[config.mk]
export PLATFORM = asap7
export DESIGN_NAME = pipeline_ctrl
export DESIGN_NICKNAME = d
export VERILOG_FILES = /design/src/rtl/pipeline_ctrl_pkg.sv /design/src/rtl/event_counter.sv /design/src/rtl/pipeline_ctrl.sv
export SDC_FILE = /design/constraint.sdc
export NUM_CORES = 1
export LEC_CHECK = 0
export BUFFER_PORTS_ARGS = -buffer_cell BUFx2_ASAP7_75t_R
export CAP_MARGIN = 15
export CELL_PAD_IN_SITES_DETAIL_PLACEMENT = 1
export CELL_PAD_IN_SITES_GLOBAL_PLACEMENT = 1
export CORE_ASPECT_RATIO = 0.6
export CORE_MARGIN = 3
export CORE_UTILIZATION = 35
export CORNER = WC
export CTS_BUF_LIST = BUFx2_ASAP7_75t_R BUFx4_ASAP7_75t_R BUFx8_ASAP7_75t_R
export DETAILED_ROUTE_END_ITERATION = 12
export PLACE_DENSITY = 0.74
export SYNTH_ARGS = -nofsm -noshare
export SYNTH_HDL_FRONTEND = slang
export SYNTH_SLANG_ARGS = --single-unit
[constraint.sdc]
# times in ps, capacitances in fF
create_clock -name clk -period 875 [get_ports clk]
set_input_delay 87.5 -clock clk [delete_from_list [all_inputs] [get_ports clk]]
set_output_delay 87.5 -clock clk [all_outputs]
set_load 1 [all_outputs]
[src/rtl/pipeline_ctrl_pkg.sv]
// rtl/pipeline_ctrl_pkg.sv - shared state encodings and NOP word for the pipeline hazard sequencer
package pipeline_ctrl_pkg;

  typedef enum logic [1:0] {
    ST_RUN    = 2'd0,
    ST_ISTALL = 2'd1,
    ST_DSTALL = 2'd2
  } state_t;

  // sll $0,$0,0: the bubble word the datapath muxes into a flushed register
  localparam logic [31:0] NOP_INSTR = 32'h0000_0000;

endpackage

[src/rtl/event_counter.sv]
// rtl/event_counter.sv - free-running wrap-around event counter with enable
module event_counter #(
  parameter int CNT_W = 32
) (
  input  logic             clk,
  input  logic             reset,
  input  logic             en,
  output logic [CNT_W-1:0] count
);

  always_ff @(posedge clk or negedge reset) begin
    if (!reset) begin
      count <= '0;
    end else if (en) begin
      count <= count + 1'b1;
    end
  end

endmodule

[src/rtl/pipeline_ctrl.sv]
// rtl/pipeline_ctrl.sv - stall/flush sequencer for the five-stage pipeline registers
module pipeline_ctrl
  import pipeline_ctrl_pkg::*;
#(
  parameter int CNT_W = 32
) (
  input  logic             clk,
  input  logic             reset,
  input  logic             load_use,
  input  logic             branch_taken,
  input  logic             imiss,
  input  logic             iready,
  input  logic             dmiss,
  input  logic             dready,
  output logic             pc_we,
  output logic             pc_redirect,
  output logic             we_if_id,
  output logic             we_id_ex,
  output logic             we_ex_mem,
  output logic             we_mem_wb,
  output logic             flush_if_id,
  output logic             flush_id_ex,
  output logic             flush_mem_wb,
  output logic [CNT_W-1:0] stall_cnt,
  output logic [CNT_W-1:0] flush_cnt
);

  state_t state, state_next;
  logic   drop_fetch, drop_next;
  logic   ipend, pend_now;
  logic   d_stall, br_hit, lu_hit;

  // A data-side stall freezes everything upstream, so it masks every other hazard.
  assign d_stall  = (state == ST_DSTALL) ? !dready : dmiss;
  assign br_hit   = !d_stall && branch_taken;
  assign lu_hit   = !d_stall && !branch_taken && load_use;
  assign pend_now = (ipend || imiss) && !iready;

  always_ff @(posedge clk or negedge reset) begin
    if (!reset) begin
      state      <= ST_RUN;
      drop_fetch <= 1'b0;
      ipend      <= 1'b0;
    end else begin
      state      <= state_next;
      drop_fetch <= drop_next;
      ipend      <= pend_now;
    end
  end

  always_comb begin
    state_next = state;
    drop_next  = drop_fetch;
    if (d_stall) begin
      state_next = ST_DSTALL;
    end else begin
      case (state)
        ST_RUN: begin
          if (!branch_taken && !load_use && imiss) state_next = ST_ISTALL;
        end
        ST_ISTALL: begin
          if (iready) begin
            state_next = ST_RUN;
            drop_next  = 1'b0;
          end else if (branch_taken) begin
            drop_next = 1'b1;
          end
        end
        ST_DSTALL: begin
          // Resume the icache wait if its fill is still in flight; a branch here makes it wrong-path.
          state_next = pend_now ? ST_ISTALL : ST_RUN;
          drop_next  = pend_now && (drop_fetch || branch_taken);
        end
        default: begin
          state_next = ST_RUN;
          drop_next  = 1'b0;
        end
      endcase
    end
  end

  always_comb begin
    pc_we        = 1'b1;
    pc_redirect  = 1'b0;
    we_if_id     = 1'b1;
    we_id_ex     = 1'b1;
    we_ex_mem    = 1'b1;
    we_mem_wb    = 1'b1;
    flush_if_id  = 1'b0;
    flush_id_ex  = 1'b0;
    flush_mem_wb = 1'b0;
    if (!reset) begin
      pc_we        = 1'b0;
      we_if_id     = 1'b0;
      we_id_ex     = 1'b0;
      we_ex_mem    = 1'b0;
      we_mem_wb    = 1'b0;
      flush_if_id  = 1'b1;
      flush_id_ex  = 1'b1;
      flush_mem_wb = 1'b1;
    end else if (d_stall) begin
      pc_we        = 1'b0;
      we_if_id     = 1'b0;
      we_id_ex     = 1'b0;
      we_ex_mem    = 1'b0;
      we_mem_wb    = 1'b0;
      flush_mem_wb = 1'b1;
    end else if (br_hit) begin
      pc_redirect = 1'b1;
      flush_if_id = 1'b1;
      flush_id_ex = 1'b1;
    end else if (lu_hit) begin
      pc_we       = 1'b0;
      we_if_id    = 1'b0;
      flush_id_ex = 1'b1;
    end else if ((state == ST_ISTALL && !(iready && !drop_fetch)) ||
                 (state == ST_RUN && imiss)) begin
      pc_we       = 1'b0;
      flush_if_id = 1'b1;
    end
  end

  event_counter #(.CNT_W(CNT_W)) u_stall_cnt (
    .clk   (clk),
    .reset (reset),
    .en    (!pc_we),
    .count (stall_cnt)
  );

  event_counter #(.CNT_W(CNT_W)) u_flush_cnt (
    .clk   (clk),
    .reset (reset),
    .en    (pc_redirect),
    .count (flush_cnt)
  );

endmodule

==> results of run 1 <==
cell type report:
type	count	area, sq um	area share (%)
sequential	68	25.78	41.04
multi-input combinational	180	21.18	33.73
timing repair buffer	81	5.919	9.424
inverter	76	3.324	5.292
tie	68	2.974	4.735
tap	66	1.925	3.064
clock buffer	12	1.443	2.298
clock inverter	4	0.2624	0.4178
per-stage QoR:
stage                     std cells  power (W)  hold WS [ps]  cell area [sq um]
final                           555  0.0002188         17.17              62.81
after global routing            555  0.0002304         12.29              62.81
after CTS                       555  0.0002226         13.42              62.81
after detailed placement        539  0.0001732         85.00              61.10
after global placement          539  0.0001717         82.46              61.10
after floorplan                 395  0.0001452         59.25              53.48
cell usage after synthesis:
| cell | n | share of area, % |
|---|---|---|
| OA21x2 | 5 | 1.0 |
| OR4x2 | 5 | 1.2 |
| OR2x2 | 9 | 1.6 |
| XNOR2x1 | 3 | 1.0 |
| NOR2x1 | 14 | 2.4 |
| OR3x1 | 27 | 4.7 |
| DFFASRHQNx1 | 68 | 51 |
| BUFx2 | 3 | 0.43 |
| NAND2x1 | 2 | 0.35 |
| AO211x2 | 2 | 0.92 |
| AND2x2 | 13 | 2.2 |
| AND3x1 | 2 | 0.35 |
| TIEHIx1 | 1 | 0.087 |
| AO21x1 | 2 | 0.35 |
| AOI21x1 | 4 | 0.92 |
| OAI21x1 | 10 | 2.3 |
| NOR3x1 | 1 | 0.32 |
| AOI22x1 | 1 | 0.29 |
| OA211x2 | 1 | 0.23 |
| AO32x1 | 1 | 0.23 |
| OR5x1 | 5 | 1.2 |
| OR5x2 | 1 | 0.26 |
| XNOR2x2 | 47 | 15 |
| OR4x1 | 23 | 4.6 |
| INVx1 | 76 | 6.6 |
| AO221x1 | 2 | 0.58 |
power groups by stage:
stage	registers [W]	logic, W	clock network [W]
after floorplan	0.0000945	0.0000507	0
after global placement	0.0000971	0.0000746	0
after detailed placement	0.0000975	0.0000756	0
after CTS	0.0000960	0.0000758	0.0000507
after global routing	0.0000974	0.0000800	0.0000529
final	0.0000959	0.0000734	0.0000495
worst max-delay path, delay by kind of cell, from the launching register on:
family | cells | cell delay (ps)
flops | 1 | 123
xor+xnor | 1 | 22
simple gates | 5 | 436
flip-flops by register name (all words and copies together) (netlist names):
name and cells:
u_stall_cnt.count 32, u_flush_cnt.count 32, drop_fetch 1, state 2
ipend 1
logic make-up after synthesis:
group	synth area share, %
XOR/XNOR	15.95
buffers and inverters	7.009
other	0.08653
AO/OA/AOI/OAI	6.836
AND/OR/NAND/NOR	19.12
flip-flops	51.00
layer usage:
layer	part of all wire, %	global-route usage (%)	up-vias
M7	0	0	-
M6	0	0	0
M5	5.2	1.303	4
M4	12	3.018	54
M3	43	7.722	182
M2	40	9.416	1873
M1	-	-	1287
worst paths after layout:
kind	endpoint	slack, ps	cells past startpoint
worst max-delay path	u_flush_cnt.count[29]	263	6
worst min-delay path	ipend	17	2
worst max register to register	u_flush_cnt.count[29]	263	6
worst min register to register	ipend	85	1
max in group asynchronous	state[0]	643	2
min in group asynchronous	u_flush_cnt.count[22]	19	1
==> results.yml, run 1 <==
status:
  status: "completed"
worst_setup_path:
  crit_path_start_kind: "flop"
  arrival_ps: 672
  reg2reg_from: "u_flush_cnt.count[6]"
  setup.worst_path.start: "u_flush_cnt.count[6]"
  crit_chain: "OR4x1 > OR5x1 > OR4x2 > OR4x2 > OR5x1 > XNOR2x1"
  path_class: "reg -> reg"
  cp_slowest_stage_delay_ps: 123
  slowest_stage: "DFFASRHQNx1"
  cp_max_fo: 6
  cp-end-kind: "flop"
  cp_data_required_time_ps: 935
final_layout:
  drive_gt1_share_pct: 36.81
  fin_util_pct: 45.65
  diodes: 0
  nets: 492
  area_growth_syn_to_layout_pct: 24.26
  final_common_cell: "BUFx2"
  layout_common_cells: "80 x BUFx2, 76 x INVx1, 68 x DFFASRHQNx1, 68 x TIEHIx1, 47 x XNOR2x2"
  fillers: 886
yosys:
  syn_avg_cell_area_sq_um: 0.1541
  synthCells: 328
  synth_seq_cells: 68
  netlist_area_sq_um: 50.55
  yosys_warnings: 1
  yosysUniqueCellTypes: 26
  yosysSeqAreaShare_pct: 51.00
power:
  peakVddDrop_v: 0.0008345
  clkPwrFrac_pct: 22.6
  p_leak_nw: 598.4
  power_frac_comb_pct: 33.6
  p_seq_share_pct: 43.8
  internal_power_w: 0.0001443
  switching_power_w: 0.00007392
  power_switching_share_pct: 33.78
  powerDensity_nw_per_um2: 3484
sta:
  worstMarginPinSlew_ps: 220.1
  tns_ps: 0
  finalMaxSlewViolations: 0
  finalCritPeriodShare_pct: 69.96
  setup_violations: 0
  slew_headroom_pct: 31.23
  hold_viol: 0
  rsz0062_at_grt: "no"
  fin_skew_ps: 6.102
  setup_slack_ps: 262.8
  timing.fmax_ghz: 1.634
  fin_crit_ps: 612.2
placement:
  dp_hpwl_um: 956.1
  port_buffers: 80
  dp_slack_ps: 180.5
  gp_congestion: 0.5258
routing:
  vias: 3400
  wl_m3_um: 501
  wl_m4_um: 136
  vias_per_cell: 6.126
  first_pass_iters: 4
  wl_per_cell_um: 2.097
  ant_nets: 0
  drc: 0
  finalWirelength_mm: 1.164
  drt-initial-drc-count: 34
  wl_m2_um: 464
clock_network:
  clkSinkCount: 68
  clockBufferDepth: 2
  htreeDepth: 3
  cts_tree: "built"
  postCtsSetupBuffers: 0
  tritoncts.num_buffers: 9
  insertion_delay_ps: 91
  cts_resized: 0
  clk_pin_slew_ps: 34
  cts_root_buf: "BUFx4"
  hold_buffers: 0
floorplan:
  start_util_pct: 36.73
  fp.dieW_um: 21.51
  die_area_sq_um: 329.3
  fp-row-count: 33
  core_area_sq_um: 137.6
  fp.dieH_um: 15.31
  io_pins: 81
global_routing:
  grt_pass1_vias: 3278
  grt_start_max_net_pins: 40
  grt_overflow: 0
  grt_pass1_wl_mm: 1.830
  grt_use_total_pct: 4.362
flow_run:
  maxCapViolations: 0
hold_path:
  min_path_type: "in -> reg"
  min-delay-start: "iready"
(Power assumes the default switching activity.)
==> run 2, diff against run 1 <==
- PLACE_DENSITY: 0.74 -> 0.76
- clock period: 875 -> 500 ps (I/O delays scaled with it)
==> results.yml, run 2 (same netlist as run 1, synthesis figures left out) <==
status:
  status: "finished, violations left"
  violations: "negative setup slack"
floorplan:
  fp.dieW_um: 21.51
  die_area_sq_um: 329.3
  io_pins: 81
  start_util_pct: 36.73
  fp-row-count: 33
  fp.dieH_um: 15.31
  core_area_sq_um: 137.6
final_layout:
  layout_common_cells: "140 x BUFx2, 74 x INVx1, 68 x DFFASRHQNx1, 68 x TIEHIx1, 47 x XNOR2x2"
  area_growth_syn_to_layout_pct: 37.09
  final_common_cell: "BUFx2"
  drive_gt1_share_pct: 46.30
  nets: 572
  top_regs: "u_flush_cnt.count: 32 flops, u_stall_cnt.count: 32 flops, state: 2 flops"
  diodes: 0
placement:
  dp_hpwl_mm: 1.044
  gp_congestion: 0.5357
  port_buffers: 80
routing:
  drt-initial-drc-count: 64
  vias: 3748
  drc: 0
  vias_per_cell: 5.912
  first_pass_iters: 6
  wl_per_cell_um: 2.021
  ant_nets: 0
  finalWirelength_mm: 1.281
clock_network:
  insertion_delay_ps: 91
  clockBufferDepth: 2
  htreeDepth: 3
  clk_pin_slew_ps: 34
  tritoncts.num_buffers: 9
  cts_tree: "built"
  clkSinkCount: 68
  cts_root_buf: "BUFx4"
sta:
  finalCritPeriodShare_pct: 105.9
  slew_headroom_pct: 55.09
  worstMarginPinSlew_ps: 143.7
  hold_viol: 0
  rsz0062_at_grt: "yes"
  tns_ps: -424.8
  timing.fmax_ghz: 1.889
  setup_slack_ps: -29.30
  finalMaxSlewViolations: 0
  fin_crit_ps: 529.3
  fin_skew_ps: 7.448
  hold_ws_ps: 2.546
  setup_violations: 27
worst_setup_path:
  path_class: "reg -> reg"
  crit_path_start_kind: "flop"
  cp_max_fo: 6
  cp-end-kind: "flop"
  arrival_ps: 590
  cp_data_required_time_ps: 561
power:
  p_leak_nw: 732.8
  powerDensity_nw_per_um2: 5919
  peakVddDrop_v: 0.001581
global_routing:
  grt_pass1_vias: 3687
  grt_use_total_pct: 4.739
  grt_overflow: 0
  grt_pass1_wl_mm: 1.982
  grt_start_max_net_pins: 51
flow_run:
  maxCapViolations: 0
hold_path:
  min_path_type: "in -> async"
## run 2: final timing paths
kind,start,cells past startpoint,slack [ps],endpoint
setup / recovery,u_stall_cnt.count[2],6,-29,u_stall_cnt.count[22]
hold / removal,reset,2,3,u_flush_cnt.count[28]
setup reg to reg,u_stall_cnt.count[2],6,-29,u_stall_cnt.count[22]
hold reg to reg,u_stall_cnt.count[29],1,93,u_stall_cnt.count[29]
max in group asynchronous,reset,3,326,u_stall_cnt.count[11]
min in group clk,imiss,4,27,ipend
## run 2: final cells by class
cell class	count	area (sq um)
timing repair buffer	161	12.48
inverter	76	3.353
tie	68	2.974
fill	944	68.31
sequential	68	25.78
clock buffer	10	1.094
clock inverter	5	0.3353
multi-input combinational	180	21.36
tap	66	1.925
## run 2: routing by layer
metal	part of all wire, %	track usage (%)	wire length (um)
M5	3.7	1.193	48
M7	0	0	0
M3	44	8.730	566
M6	0	0	0
M2	39	10.17	499
M4	13	3.124	167
## run 2: stage by stage
step / power [W] / util [%] / instance area, sq um / cells / setup slack, ps
finish: 0.0004102 / 50.36 / 69.30 / 634 / -29.30
global route: 0.0004301 / 50.36 / 69.30 / 634 / -39.82
CTS: 0.0004069 / 49.58 / 68.22 / 624 / -32.22
detailed placement: 0.0003237 / 47.36 / 65.17 / 593 / -45.25
global placement: 0.0003210 / 47.36 / 65.17 / 593 / -35.69
floorplan: 0.0002537 / - / 53.48 / 395 / -75.38
## run 2: power breakdown
part,total [W],internal [W],switching [W]
Clock,0.0000769,0.0000332,0.0000437
Sequential,0.000157,0.000140,0.0000170
Combinational,0.000176,0.0000977,0.0000779
## run 2: critical path: stages (launching register included)
cell	delay, ps
DFFASRHQNx1	97
OR4x1	69
OR4x1	62
OR5x1	96
OR3x1	71
OR4x1	59
XNOR2x2	45
## run 2: what timing repair did
action                                  4_1_cts  5_1_grt
setup buffers                                13       10
pin swaps                                    23       19
resized for setup                            15       13
endpoints found under the setup margin       29       36
endpoints found under the hold margin         1        0
hold buffers                                  3        0
